===== config.mk =====
export PLATFORM = asap7
export DESIGN_NAME = mod_updown_counter
export DESIGN_NICKNAME = d
export VERILOG_FILES = /design/src/rtl/mod_updown_counter.sv
export SDC_FILE = /design/constraint.sdc
export NUM_CORES = 1
export LEC_CHECK = 0
export BUFFER_PORTS_ARGS = -buffer_cell BUFx2_ASAP7_75t_R
export CAP_MARGIN = 20
export CORE_AREA = 1 1 5.1 5.3
export CORNER = BC
export DETAILED_ROUTE_END_ITERATION = 6
export DIE_AREA = 0 0 6.1 6.3
export HOLD_SLACK_MARGIN = 8.0
export PLACE_DENSITY_LB_ADDON = 0.12
export SYNTH_ARGS = -nofsm -noshare
export SYNTH_HDL_FRONTEND = slang
export SYNTH_SLANG_ARGS = --single-unit

===== constraint.sdc =====
# times in ps, capacitances in fF
create_clock -name i_clk -period 310 [get_ports i_clk]
set_input_delay 77.5 -clock i_clk [delete_from_list [all_inputs] [get_ports i_clk]]
set_output_delay 77.5 -clock i_clk [all_outputs]
set_load 10 [all_outputs]

===== src/rtl/mod_updown_counter.sv =====
// Modulo-N up/down counter with enable-gated prescaler, sync clear, clamped load, wrap or saturate.
// Latency: o_cnt/o_tc/o_step update on the stepping edge; no backpressure, i_en simply freezes state.
module mod_updown_counter #(
    parameter int WIDTH    = 4,
    parameter int MOD_N    = 10,
    parameter int PRESCALE = 1,
    parameter int SATURATE = 0
) (
    input  logic             i_clk,
    input  logic             i_rst,
    input  logic             i_en,
    input  logic             i_up,
    input  logic             i_clr,
    input  logic             i_load,
    input  logic [WIDTH-1:0] i_load_val,
    output logic [WIDTH-1:0] o_cnt,
    output logic             o_tc,
    output logic             o_step
);

    localparam int PW = (PRESCALE > 1) ? $clog2(PRESCALE) : 1;

    localparam logic [PW-1:0]    PRE_MAX = PW'(PRESCALE - 1);
    localparam logic [PW-1:0]    PRE_ONE = PW'(1);
    localparam logic [WIDTH-1:0] CNT_MAX = WIDTH'(MOD_N - 1);
    localparam logic [WIDTH-1:0] CNT_ONE = WIDTH'(1);
    localparam logic [WIDTH:0]   MOD_W   = (WIDTH + 1)'(MOD_N);

    generate
        if (MOD_N < 2 || MOD_N > (1 << WIDTH) || PRESCALE < 1 || PRESCALE > 65535) begin : g_param_check
            $error("mod_updown_counter: illegal MOD_N or PRESCALE parameter");
        end
    endgenerate

    logic [PW-1:0]    pre;
    logic             step;
    logic             at_end;
    logic [WIDTH-1:0] load_cl;

    assign step    = i_en && (pre == PRE_MAX);
    assign at_end  = i_up ? (o_cnt == CNT_MAX) : (o_cnt == '0);
    // Out-of-range load values clamp to the top of the count range.
    assign load_cl = ({1'b0, i_load_val} < MOD_W) ? i_load_val : CNT_MAX;

    always_ff @(posedge i_clk or posedge i_rst) begin
        if (i_rst) begin
            o_cnt  <= '0;
            o_tc   <= 1'b0;
            o_step <= 1'b0;
            pre    <= '0;
        end else if (i_clr) begin
            o_cnt  <= '0;
            o_tc   <= 1'b0;
            o_step <= 1'b0;
            pre    <= '0;
        end else if (i_load) begin
            o_cnt  <= load_cl;
            o_tc   <= 1'b0;
            o_step <= 1'b0;
            pre    <= '0;
        end else if (step) begin
            pre    <= '0;
            o_step <= 1'b1;
            o_tc   <= at_end;
            if (!at_end) begin
                o_cnt <= i_up ? (o_cnt + CNT_ONE) : (o_cnt - CNT_ONE);
            end else if (SATURATE == 0) begin
                o_cnt <= i_up ? '0 : CNT_MAX;
            end
        end else begin
            o_tc   <= 1'b0;
            o_step <= 1'b0;
            if (i_en) begin
                pre <= pre + PRE_ONE;
            end
        end
    end

endmodule


==> results of run 1 <==
[logic make-up after synthesis]
| logic type | count (synthesis) | share of synthesized area (%) |
|---|---|---|
| adders and majority gates | 1 | 2.806 |
| other | 1 | 0.6012 |
| xor gates and xnor gates | 3 | 6.613 |
| DFF | 7 | 36.47 |
| buffers and inverters | 14 | 10.02 |
| and+or+nand+nor | 17 | 21.24 |
| AOI/OAI and AO/OA | 14 | 22.24 |
[flip-flops by register name (all words and copies together), names as in the netlist]
| signal | flops |
|---|---|
| pre | 1 |
| o_cnt | 4 |
| o_tc | 1 |
| o_step | 1 |
[layout by cell type, fill, tap and decap left out, drive strengths merged, types with 2 or more instances in the layout]
| cell type | synthesis | layout |
|---|---|---|
| AO21 | 3 | 3 |
| AO221 | 2 | 2 |
| AO32 | 2 | 2 |
| BUF | 1 | 19 |
| DFFASRHQN | 7 | 7 |
| INV | 13 | 13 |
| NAND2 | 2 | 2 |
| NOR2 | 5 | 5 |
| OA21 | 4 | 4 |
| OR3 | 4 | 4 |
| OR4 | 3 | 3 |
| TIEHI | 1 | 7 |
| XNOR2 | 3 | 3 |
[metal layers]
| layer | vias up | GRT usage, % |
|---|---|---|
| M2 | 309 | 9.647 |
| M6 | 0 | 0 |
| M7 | - | 0 |
| M3 | 34 | 9.764 |
| M5 | 0 | 2.285 |
| M4 | 10 | 3.211 |
| M1 | 230 | - |
[Yosys cell counts, types with 2 or more instances]
| library cell | n | area [sq um] |
|---|---|---|
| NAND2x1_ASAP7_75t_R | 2 | 0.1750 |
| AO32x1_ASAP7_75t_R | 2 | 0.2333 |
| XNOR2x2_ASAP7_75t_R | 3 | 0.4811 |
| DFFASRHQNx1_ASAP7_75t_R | 7 | 2.654 |
| AO221x1_ASAP7_75t_R | 2 | 0.2916 |
| NOR2x1_ASAP7_75t_R | 5 | 0.4374 |
| OR3x1_ASAP7_75t_R | 4 | 0.3499 |
| INVx1_ASAP7_75t_R | 10 | 0.4374 |
| AO21x1_ASAP7_75t_R | 2 | 0.1750 |
| OR4x1_ASAP7_75t_R | 3 | 0.3062 |
| OA21x2_ASAP7_75t_R | 4 | 0.4082 |
[layout make-up]
cell class	count	share of cell area (%)
flip-flops and latches	7	27.29
multi-input cells	35	39.58
inverters	13	6.747
tie cells	7	3.148
repair buffers	15	11.24
clock buffers	4	2.999
well taps	30	8.996
[worst min-delay path by stage]
stage | slack (ps) | to | start
6_report | 48 | pre$_DFFE_PP0P_ | pre$_DFFE_PP0P_
5_1_grt | 49 | pre$_DFFE_PP0P_ | pre$_DFFE_PP0P_
4_1_cts | 47 | pre$_DFFE_PP0P_ | pre$_DFFE_PP0P_
3_5_place_dp | 47 | pre$_DFFE_PP0P_ | pre$_DFFE_PP0P_
3_3_place_gp | 47 | pre$_DFFE_PP0P_ | pre$_DFFE_PP0P_
2_1_floorplan | 45 | pre$_DFFE_PP0P_ | pre$_DFFE_PP0P_
[power by group]
part	switching (mW)	internal [mW]	leakage [nW]
Combinational	0.0231	0.0175	3.56
Clock	0.0126	0.0170	0.174
Sequential	0.00306	0.0248	0.738
Total	0.0387	0.0593	4.47
[through the flow]
stage	util, %	worst slack [ps]	area [sq um]	hold slack, ps
2_1_floorplan	-	102.0	7.538	44.86
3_3_place_gp	57.51	96.17	9.433	47.42
3_5_place_dp	57.51	94.09	9.433	47.33
4_1_cts	59.29	98.07	9.725	47.47
5_1_grt	59.29	92.74	9.725	49.23
6_report	59.29	97.68	9.725	47.76
[worst max-delay path, stage by stage (launching register included)]
cell	delay, ps
DFFASRHQNx1_ASAP7_75t_R	48
INVx1_ASAP7_75t_R	25
BUFx2_ASAP7_75t_R	32
==> results, run 1 <==
- The floorplan step defined a core boundary enclosing between 15 and 20 sq um.
- The die footprint is slightly below 40 sq um.
- The final hold violation count is 0.
- The endpoint identified for the worst register-to-register timing path is o_cnt[2]$_DFFE_PP0P_.
- The mapped netlist covers 7.275 sq um.
- The number of clock buffers inserted by TritonCTS is 3.
- In this run the critical register-to-register path is launched from o_cnt[1]$_DFFE_PP0P_.
- The total routed wire length on the M2 layer is about 46 microns.
- The initial core utilization is between 40 and 50%.
- The overall die height is roughly 6.3 microns.
- The overall fraction of global-route tracks in use is just over 5%.
- STA classifies the critical path endpoint as an output pin.
- The number of nets in the layout is a little over 90.
- Setup repair after global routing left no endpoint under its margin.
- The highest ir drop seen on vdd is ~0.0016 V.
- The horizontal die dimension is between 6 and 7 microns.
- The period utilization is approximately two thirds.
- The sum of negative setup slack is 0 ps.
- The reg2reg setup slack is between 100 and 150 ps.
- The length of routed M3 wiring is around 68 microns.
- Entering global routing, the biggest net connects 11 pins.
- Compared with the post-synthesis result, the final layout area differs by 33.68%.
- The uppermost layer routed is M5.
- The sum of routed wire length over all layers is about 140 microns.
- The total clock sinks is 7.
- The number of rows created at floorplan is 15.
- Port buffering added 15 buffers.
- The post-CTS setup buffer count is 0.
- Counting along the longest clock path gives a buffer depth of 2.
- The filler-free cell count of the finished design is approximately 110.
- The tool flagged a number of max-cap violations equal to 0.
- After detailed routing, the M4 layer carries ~15 microns of wire.
- The number of instances in the synthesized netlist is between 50 and 60.
- The cell area power density is roughly 10000 nW/um^2.
- The design draws just under 0.1 mW.
- After detailed routing, the number of vias per cell comes to 5.252.
- The worst reg2reg path depth is 6.
- The flip-flop and latch count after synthesis is 7.
- The vias after detailed routing is ~580.
- Of all flip-flops after synthesis, the portion carrying an async set or reset was 100.0%.
- After detailed routing, the average wire length per cell comes to 1.234 microns.
- In this run the mean area of a mapped cell was approximately 0.13 sq um.
- The total area of sequential cells is between 2 and 3 sq um.
- The multi-input combinational cells in the finished layout cover a total of between 3 and 4 sq um.
- The clock tree root driver cell is BUFx2_ASAP7_75t_R.
- Clock-pin slew was measured on the worst setup and hold paths at approximately 11 ps.
- The final max-slew violation count is 0.
- Routability-driven placement finished with a final weighted congestion of approximately 0.50.
- Fill cells in the final layout number around 110.
- The number of I/O pins is 16.
- In the synthesized netlist the dominant register cell turns out to be DFFASRHQNx1_ASAP7_75t_R.
- The violation count after the first detailed-route iteration is 10.
- The post-cts gate resize count is 0.
- The endpoint of the worst setup timing path is o_cnt[1].
- The count of antenna-violating nets left after detailed routing is 0.
- The number of antenna diodes in the final layout is 0.
- The number of iterations in the first detailed-routing pass is 2.
- The quantity of hold-fixing buffers added after cts is 0.
- The later-pin clock latency in the skew report is 27 ps.
- The fraction of layout instances using a drive strength above 1 is 40.74%.
- In this run the static leakage power is ~4.5 nW.
- The largest fanout on the critical path is 6.
- The clock arrives with ~0.46 ps of skew.
- Data arrives at the worst endpoint at around 130 ps.
- The via count of the first global-routing pass came to between 500 and 600.
- The first global-routing pass estimated 240 microns of wire.
- For the worst setup path, the data required time is between 200 and 250 ps.
- The number of stages on the worst hold path is 2.
- The DRC violation count after routing is 0.
- The distinct cell type count after synthesis is 24.
- TritonCTS built the clock tree.
- After global routing the overflow that remains totals 0.
- For the pin with the worst max-slew slack, the measured transition is between 40 and 50 ps.
- Setup violations remaining at the end of the flow were counted as 0.
- The relative slew slack is between 80% and 90%.
- The worst setup path is launched from a register.
- CTS built an H-tree with a depth of 1.
- The flow ran to the end, and the final reports show no timing, DRC or antenna violations.
- After detailed placement, the design holds a cell count of between 100 and 150.
- The class of the tightest hold or removal check is reg -> reg.
- The wire-length estimate of the detail-placed layout is between 100 and 150 microns.
- In this run the worst setup path begins at o_cnt[1]$_DFFE_PP0P_.
- Counting I/O delays and the setup requirement, the final critical path takes ~210 ps.
- The sequential-to-total area share from yosys stat is between 30% and 40%.
- By startpoint and endpoint, the worst setup path is classified as reg -> out.
- The achievable frequency is ~4.7 GHz.
- For this run, the number of Yosys warnings is 1.
Note: power is estimated with default switching activity, not from simulation.
==> run 2: changes to the inputs <==
Clock period 310 ps to 220 ps, I/O delays scaled along.
==> run 2 against run 1 <==
Against the previous run:
- clock skew is 0.63 ps higher
- sequential share of layout area stayed put
- clock power is 41% higher
- critical endpoint unchanged
- final cell count stayed put
- total power is 41% higher
- critical path depth stayed put
- combinational power is 42% higher
- first-iteration DRC count is 70% lower
- critical path type unchanged
- core utilization stayed put
==> results, run 2 (synthesized netlist as in run 1, its figures left out) <==
- The flow ran to the end, and the final reports show no timing, DRC or antenna violations.
- The kind of capture point of the worst setup path is an output pin.
- The number of iterations in the first detailed-routing pass was 2 (unchanged).
- The cell area after layout is 9.725 sq um (unchanged).
- The internal power is 0.08349 mW (+41%).
- The number of flip-flops under the largest register name was 4 (unchanged).
- The total core area is 16.40 sq um (unchanged).
- The final hold violation count is 0 (unchanged).
- The category of the most critical setup path is reg -> out.
- The arrival time at the worst endpoint is 133 ps (about the same).
- The number of nets in the layout came to 93 (unchanged).
- The detail-routed via count per cell came to 5.288 (+0.69%).
- After layout, the minimum clock period comes to approximately 190 ps.
- The count of antenna-violating nets left after detailed routing is 0 (unchanged).
- The number of port buffers was 15 (unchanged).
- Leaving out fill and tap cells, the most frequent cell in the layout is BUFx2_ASAP7_75t_R.
- The switching part of the total is 39.67% (+0.17 points).
- The quantity of hold-fixing buffers added after cts is 0 (unchanged).
- The largest fanout on the critical path is 6 (unchanged).
- The weighted congestion reported at the end of routability-driven placement is 0.4970 (-0.34%).
- The register with the most flip-flops in the final layout is o_cnt.
- The first-pass GRT wire length is 253 microns (+5.4%).
- The horizontal die dimension is 6.100 microns (unchanged).
- The total clock sinks is 7 (unchanged).
- The critical path goes through INVx1, BUFx2.
- The overall die height is 6.300 microns (unchanged).
- The clock slew seen by the registers of the worst setup and hold paths came to 11 ps (about the same).
- Derived from the worst setup path, the maximum achievable clock frequency is between 5 and 6 GHz.
- The period utilization is about 86%.
- The cell class contributing the biggest share of worst-path delay is buffers and inverters.
- The slew of the pin with the lowest slew margin was 43.88 ps (+0.2517 ps).
- The post-cts gate resize count was 0 (unchanged).
- The post-CTS setup buffer count is 0 (unchanged).
- The cell area power density was 14230 nW/um^2 (+41%).
- The number of antenna diodes is 0 (unchanged).
- The number of buffers on the longest clock path is 2 (unchanged).
- The switching power total is 0.05491 mW (+42%).
- The worst hold path belongs to the class in -> async.
- The clock tree from TritonCTS is done.
- The leakage dissipation is 4.474 nW (unchanged).
- The later-pin clock latency in the skew report was 27 ps (about the same).
- The largest net degree at the start of global routing is 11 (unchanged).
- The overall fraction of global-route tracks in use is 5.304% (+0.25 points).
- The cell with the largest stage delay on the worst path is DFFASRHQNx1_ASAP7_75t_R.
- The top cell types in the final layout, fill and taps aside, are 19 x BUFx2_ASAP7_75t_R, 10 x INVx1_ASAP7_75t_R, 7 x DFFASRHQNx1_ASAP7_75t_R, 7 x TIEHIx1_ASAP7_75t_R, 5 x NOR2x1_ASAP7_75t_R.
- Setup repair after global routing left no endpoint under its margin.
- The post-place instance area is 9.433 sq um (unchanged).
- The DRC violation count after routing came to 0 (unchanged).
- The count of buffer and inverter cells on the critical path is 2 (unchanged).
- The detailed placement HPWL is 119.5 microns (+4.3%).
- The count of H-tree levels built during CTS is 1 (unchanged).
- The number of clock buffers inserted by TritonCTS is 3 (unchanged).
- The vias after detailed routing is 587 (+0.69%).
- The relative slew slack is 86.29% (about the same).
- The highest ir drop seen on vdd is 0.002547 V (+56%).
- The share of power burned in registers came to 28.4% (about the same).
- The final core utilization is 59.29% (unchanged).
- The average wire per standard cell is 1.315 microns (+6.6%).
- The kind of start point of the critical path is a register.
- The die footprint is 38.43 sq um (unchanged).
- The filler cell count in the final layout is 104 (-1.9%).
- The largest stage delay on the critical path is 47 ps (about the same).
- The final max-slew violation count came to 0 (unchanged).
- The remaining global-route overflow is 0 (unchanged).
- The number of rows created at floorplan is 15 (unchanged).
- The layout overhead on the synthesized area is 33.68% (unchanged).
- The worst path setup slack after routing is 31.55 ps (-66.13 ps).
- The sum of negative setup slack is 0 ps (unchanged).
- The number of I/O pins is 16 (unchanged).
- The clock tree root driver cell is BUFx2_ASAP7_75t_R.
- The portion of total power attributed to combinational logic came to 41.6% (+0.2 points).
- The via count of the first global-routing pass is 587 (+3.9%).
- The violation count after the first detailed-route iteration is 3 (-7).
- The max-cap violation count is 0 (unchanged).
- The final setup violation count is 0 (unchanged).
- The portion of total power attributed to the clock network was 30.1% (about the same).
- The initial core utilization came to 44.35% (unchanged).
- The sum of routed wire length over all layers is 146 microns (+6.6%).
- The final setup skew is 1.091 ps (+0.6349 ps).
- The data required time at the worst endpoint is 165 ps (-68 ps).
- The fraction of layout instances using a drive strength above 1 is 40.74% (unchanged).
- The worst slack after detailed placement is 27.10 ps (-66.99 ps).
[run 2: cell counts in the layout (fill, tap and decap cells not counted)]
No cell type changed its count.
[run 2: worst paths after layout]
path                                           start                   end  slack (ps)  cells past startpoint
min in group i_clk                              i_en       pre$_DFFE_PP0P_          43                      3
max in group asynchronous                      i_rst  o_cnt[1]$_DFFE_PP0P_         176                      2
worst min register to register       pre$_DFFE_PP0P_       pre$_DFFE_PP0P_          48                      2
worst max register to register  o_cnt[1]$_DFFE_PP0P_  o_cnt[2]$_DFFE_PP0P_          34                      6
worst min-delay path                           i_rst       pre$_DFFE_PP0P_          35                      2
worst max-delay path            o_cnt[1]$_DFFE_PP0P_              o_cnt[1]          32                      2
[run 2: power by group through the flow]
stage / logic, mW / registers, mW / clock network [mW]
after floorplan: 0.0464 / 0.0392 / 0
after global placement: 0.0572 / 0.0399 / 0
after detailed placement: 0.0575 / 0.0399 / 0
after CTS: 0.0576 / 0.0392 / 0.0421
after global routing: 0.0596 / 0.0396 / 0.0437
final: 0.0575 / 0.0393 / 0.0416
[run 2: metrics by stage]
stage	hold slack (ps)	power [mW]	std cells
2_1_floorplan	44.86	0.08555	63
3_3_place_gp	47.60	0.09712	107
3_5_place_dp	47.98	0.09740	107
4_1_cts	34.76	0.1390	111
5_1_grt	35.02	0.1430	111
6_report	34.64	0.1384	111
[run 2: cell type report]
class / count / area, sq um / share of cell area, %
inverter: 13 / 0.6561 / 6.747
multi-input combinational: 35 / 3.849 / 39.58
timing repair buffer: 15 / 1.094 / 11.24
clock buffer: 4 / 0.2916 / 2.999
tap: 30 / 0.8748 / 8.996
sequential: 7 / 2.654 / 27.29
tie: 7 / 0.3062 / 3.148
[run 2: per-layer routing]
layer,vias to the layer above,wire length (microns),track usage [%]
M7,-,0,0
M6,0,0,0
M5,0,7,2.176
M4,12,12,3.211
M3,28,75,10.50
M2,317,50,10.18
M1,230,-,-
==> run 3: changes to the inputs <==
--- a/config.mk
+++ b/config.mk
@@ -8,10 +8,10 @@
 export BUFFER_PORTS_ARGS = -buffer_cell BUFx2_ASAP7_75t_R
 export CAP_MARGIN = 20
-export CORE_AREA = 1 1 5.1 5.3
+export CORE_UTILIZATION = 35
 export CORNER = BC
 export DETAILED_ROUTE_END_ITERATION = 6
-export DIE_AREA = 0 0 6.1 6.3
 export HOLD_SLACK_MARGIN = 8.0
 export PLACE_DENSITY_LB_ADDON = 0.12
+export SKIP_LAST_GASP = 1
 export SYNTH_ARGS = -nofsm -noshare
 export SYNTH_HDL_FRONTEND = slang
==> constraint.sdc (replaced) <==
# times in ps, capacitances in fF
create_clock -name i_clk -period 220 [get_ports i_clk]
set_input_delay 22 -clock i_clk [delete_from_list [all_inputs] [get_ports i_clk]]
set_output_delay 22 -clock i_clk [all_outputs]
set_load 10 [all_outputs]
==> run 3 against run 2 <==
Against the previous run:
- sequential cell count did not move
- routed wire length is 6.2% lower
- worst setup slack gained 4.8 ps
- worst hold slack got worse by 26 ps
- core utilization decreased by 7.6 points
- clock power is 64% higher
- sequential power is essentially flat
- fmax up 2.6%
- non-clock buffer count up 1
- global-route usage decreased by 0.84 points
- critical path depth increased by 4
==> results, run 3 (synthesized netlist as in run 1, its figures left out) <==
- The data required time at the worst endpoint is 235 ps (+70 ps).
- The horizontal die dimension is 6.559 microns (+7.5%).
- The share of power burned in registers is 23.6% (-4.8 points).
- The number of antenna diodes is 0 (unchanged).
- The number of I/O pins is 16 (unchanged).
- From synthesis to final layout, the design area changed by 37.68%.
- The sum of routed wire length over all layers came to 137 microns (-6.2%).
- The count of antenna-violating nets left after detailed routing was 0 (unchanged).
- The total core area was 19.36 sq um (+18%).
- STA classifies the critical path startpoint as a register.
- The DRC violation count after routing is 0 (unchanged).
- The startpoint identified for the worst hold timing path is i_en.
- The vias after detailed routing is 566 (-3.6%).
- The kind of capture point of the worst setup path is a register.
- The switching part of the total is 34.24% (-5.4 points).
- The number of buffers on the longest clock path came to 2 (unchanged).
- The leakage dissipation came to 4.702 nW (+5.1%).
- The overall fraction of global-route tracks in use is 4.466% (-0.84 points).
- The sum of negative setup slack is 0 ps (unchanged).
- The number of port buffers is 15 (unchanged).
- The category of the most critical setup path is reg -> reg.
- Setup repair after global routing left no endpoint under its margin.
- The worst path setup slack after routing was 36.32 ps (+4.768 ps).
- The fraction of layout instances using a drive strength above 1 is 41.46% (+0.72 points).
- The library cell used most frequently in the layout, excluding fill and tap cells, is BUFx2_ASAP7_75t_R.
- The weighted congestion reported at the end of routability-driven placement is 0.4740 (-4.6%).
- The worst slack after detailed placement is 37.82 ps (+10.72 ps).
- The violation count after the first detailed-route iteration was 13 (+10).
- The period utilization is 83.49% (-2.2 points).
- The number of nets in the layout is 94 (+1.1%).
- The final setup violation count was 0 (unchanged).
- The portion of total power attributed to combinational logic came to 35.0% (-6.6 points).
- The post-place instance area is 9.492 sq um (+0.62%).
- The cell area after layout is 10.02 sq um (+3.0%).
- The clock tree from TritonCTS is done.
- The number of iterations in the first detailed-routing pass is 3 (+1).
- The overall die height is 6.559 microns (+4.1%).
- The detail-routed via count per cell is 4.965 (-6.1%).
- The achievable frequency was 5.444 GHz (+2.6%).
- The largest net degree at the start of global routing is 11 (unchanged).
- The internal power is 0.1083 mW (+30%).
- The first-pass GRT wire length is 238 microns (-5.9%).
- The cell area power density came to 16450 nW/um^2 (+16%).
- The initial core utilization was 37.57% (-6.8 points).
- The arrival time at the worst endpoint is 198 ps (+65 ps).
- The number of flip-flops under the largest register name is 4 (unchanged).
- The number of rows created at floorplan was 16 (+1).
- The clock slew seen by the registers of the worst setup and hold paths was 12 ps (+2 ps).
- In this run the worst hold path is classified as in -> reg.
- The portion of total power attributed to the clock network is 41.3% (+11 points).
- The slew of the pin with the lowest slew margin came to 43.98 ps (+0.09985 ps).
- The largest fanout on the critical path is 6 (unchanged).
- CTS placed an instance of BUFx2_ASAP7_75t_R at the clock tree root.
- The filler cell count in the final layout is 133 (+28%).
- The final core utilization is 51.73% (-7.6 points).
- The via count of the first global-routing pass is 546 (-7.0%).
- The worst register-to-register path begins at o_cnt[1]$_DFFE_PP0P_.
- The final setup skew is 1.879 ps (+0.7883 ps).
- The highest ir drop seen on vdd came to 0.003989 V (+57%).
- The remaining global-route overflow is 0 (unchanged).
- The average wire per standard cell was 1.202 microns (-8.6%).
- The detailed placement HPWL is 116.2 microns (-2.8%).
- The library cells used most frequently in the layout, excluding fill and tap cells, are 19 x BUFx2_ASAP7_75t_R, 10 x INVx1_ASAP7_75t_R, 7 x DFFASRHQNx1_ASAP7_75t_R, 7 x TIEHIx1_ASAP7_75t_R, 5 x NOR2x1_ASAP7_75t_R.
- The die footprint is 43.02 sq um (+12%).
- The start point of the critical path is o_cnt[1]$_DFFE_PP0P_.
- The number of clock buffers inserted by TritonCTS is 3 (unchanged).
- The overall power after layout is 0.1647 mW (+19%).
- The count of H-tree levels built during CTS is 1 (unchanged).
- The relative slew slack is 86.26% (about the same).
- The run finished with clean final reports.
- The max-cap violation count came to 0 (unchanged).
- The later-pin clock latency in the skew report came to 28 ps (about the same).
- The final max-slew violation count is 0 (unchanged).
- The final hold violation count is 0 (unchanged).
- Ranked by flip-flop count, first place goes to o_cnt.
- The switching power total is 0.05640 mW (+2.7%).
- The total clock sinks is 7 (unchanged).
- The post-layout minimum cycle time is 183.7 ps (-4.768 ps).
-- run 3: changes by cell type in the layout (fill, tap and decap cells not counted), sizes merged --
cell,delta
BUF,+1
-- run 3: per-layer routing --
| layer | vias up | wire length [microns] | GRT usage (%) |
|---|---|---|---|
| M7 | - | 0 | 0 |
| M6 | 0 | 0 | 0 |
| M5 | 0 | 8 | 3.043 |
| M4 | 9 | 14 | 2.376 |
| M3 | 24 | 61 | 7.692 |
| M2 | 301 | 53 | 9.083 |
| M1 | 232 | - | - |
-- run 3: power by group through the flow --
stage          clock network (mW)  logic [mW]  registers, mW
2_1_floorplan                   0      0.0464         0.0392
3_3_place_gp                    0      0.0577         0.0398
3_5_place_dp                    0      0.0574         0.0397
4_1_cts                    0.0690      0.0579         0.0389
5_1_grt                    0.0708      0.0598         0.0392
6_report                   0.0681      0.0577         0.0390
-- run 3: what timing repair did --
item,4_1_cts,5_1_grt
hold buffers,1,0
setup buffers,0,0
hold endpoints to repair,7,0
gates resized for setup,0,0
endpoints found under the setup margin,0,0
-- run 3: worst paths after layout --
path                       slack [ps]              endpoint  depth (start not counted)
setup / recovery                   36  o_cnt[2]$_DFFE_PP0P_                          6
hold / removal                      9       pre$_DFFE_PP0P_                          3
setup reg to reg                   36  o_cnt[2]$_DFFE_PP0P_                          6
hold reg to reg                    46       pre$_DFFE_PP0P_                          2
max in group asynchronous         196  o_cnt[0]$_DFFE_PP0P_                          3
min in group asynchronous          13      o_step$_DFF_PP0_                          3
-- run 3: final cells by class --
type,instances,area [sq um],area share (%)
multi-input combinational,35,3.849,38.43
sequential,7,2.654,26.49
timing repair buffer,16,1.166,11.64
tap,32,0.9331,9.316
inverter,13,0.6561,6.550
clock buffer,4,0.4520,4.512
tie,7,0.3062,3.057
-- run 3: per-stage QoR --
| stage | instances | hold slack [ps] |
|---|---|---|
| 4_1_cts | 114 | 8.068 |
| 2_1_floorplan | 63 | 19.44 |
| 3_3_place_gp | 109 | 31.37 |
| 3_5_place_dp | 109 | 30.86 |
| 6_report | 114 | 8.715 |
| 5_1_grt | 114 | 8.379 |
-- run 3: worst max-delay path, stage by stage, from the launching register on --
cell                     delay [ps]
DFFASRHQNx1_ASAP7_75t_R          47
INVx1_ASAP7_75t_R                23
FAx1_ASAP7_75t_R                 24
XNOR2x2_ASAP7_75t_R              25
XNOR2x2_ASAP7_75t_R              25
NOR2x1_ASAP7_75t_R                8
AO221x1_ASAP7_75t_R              19
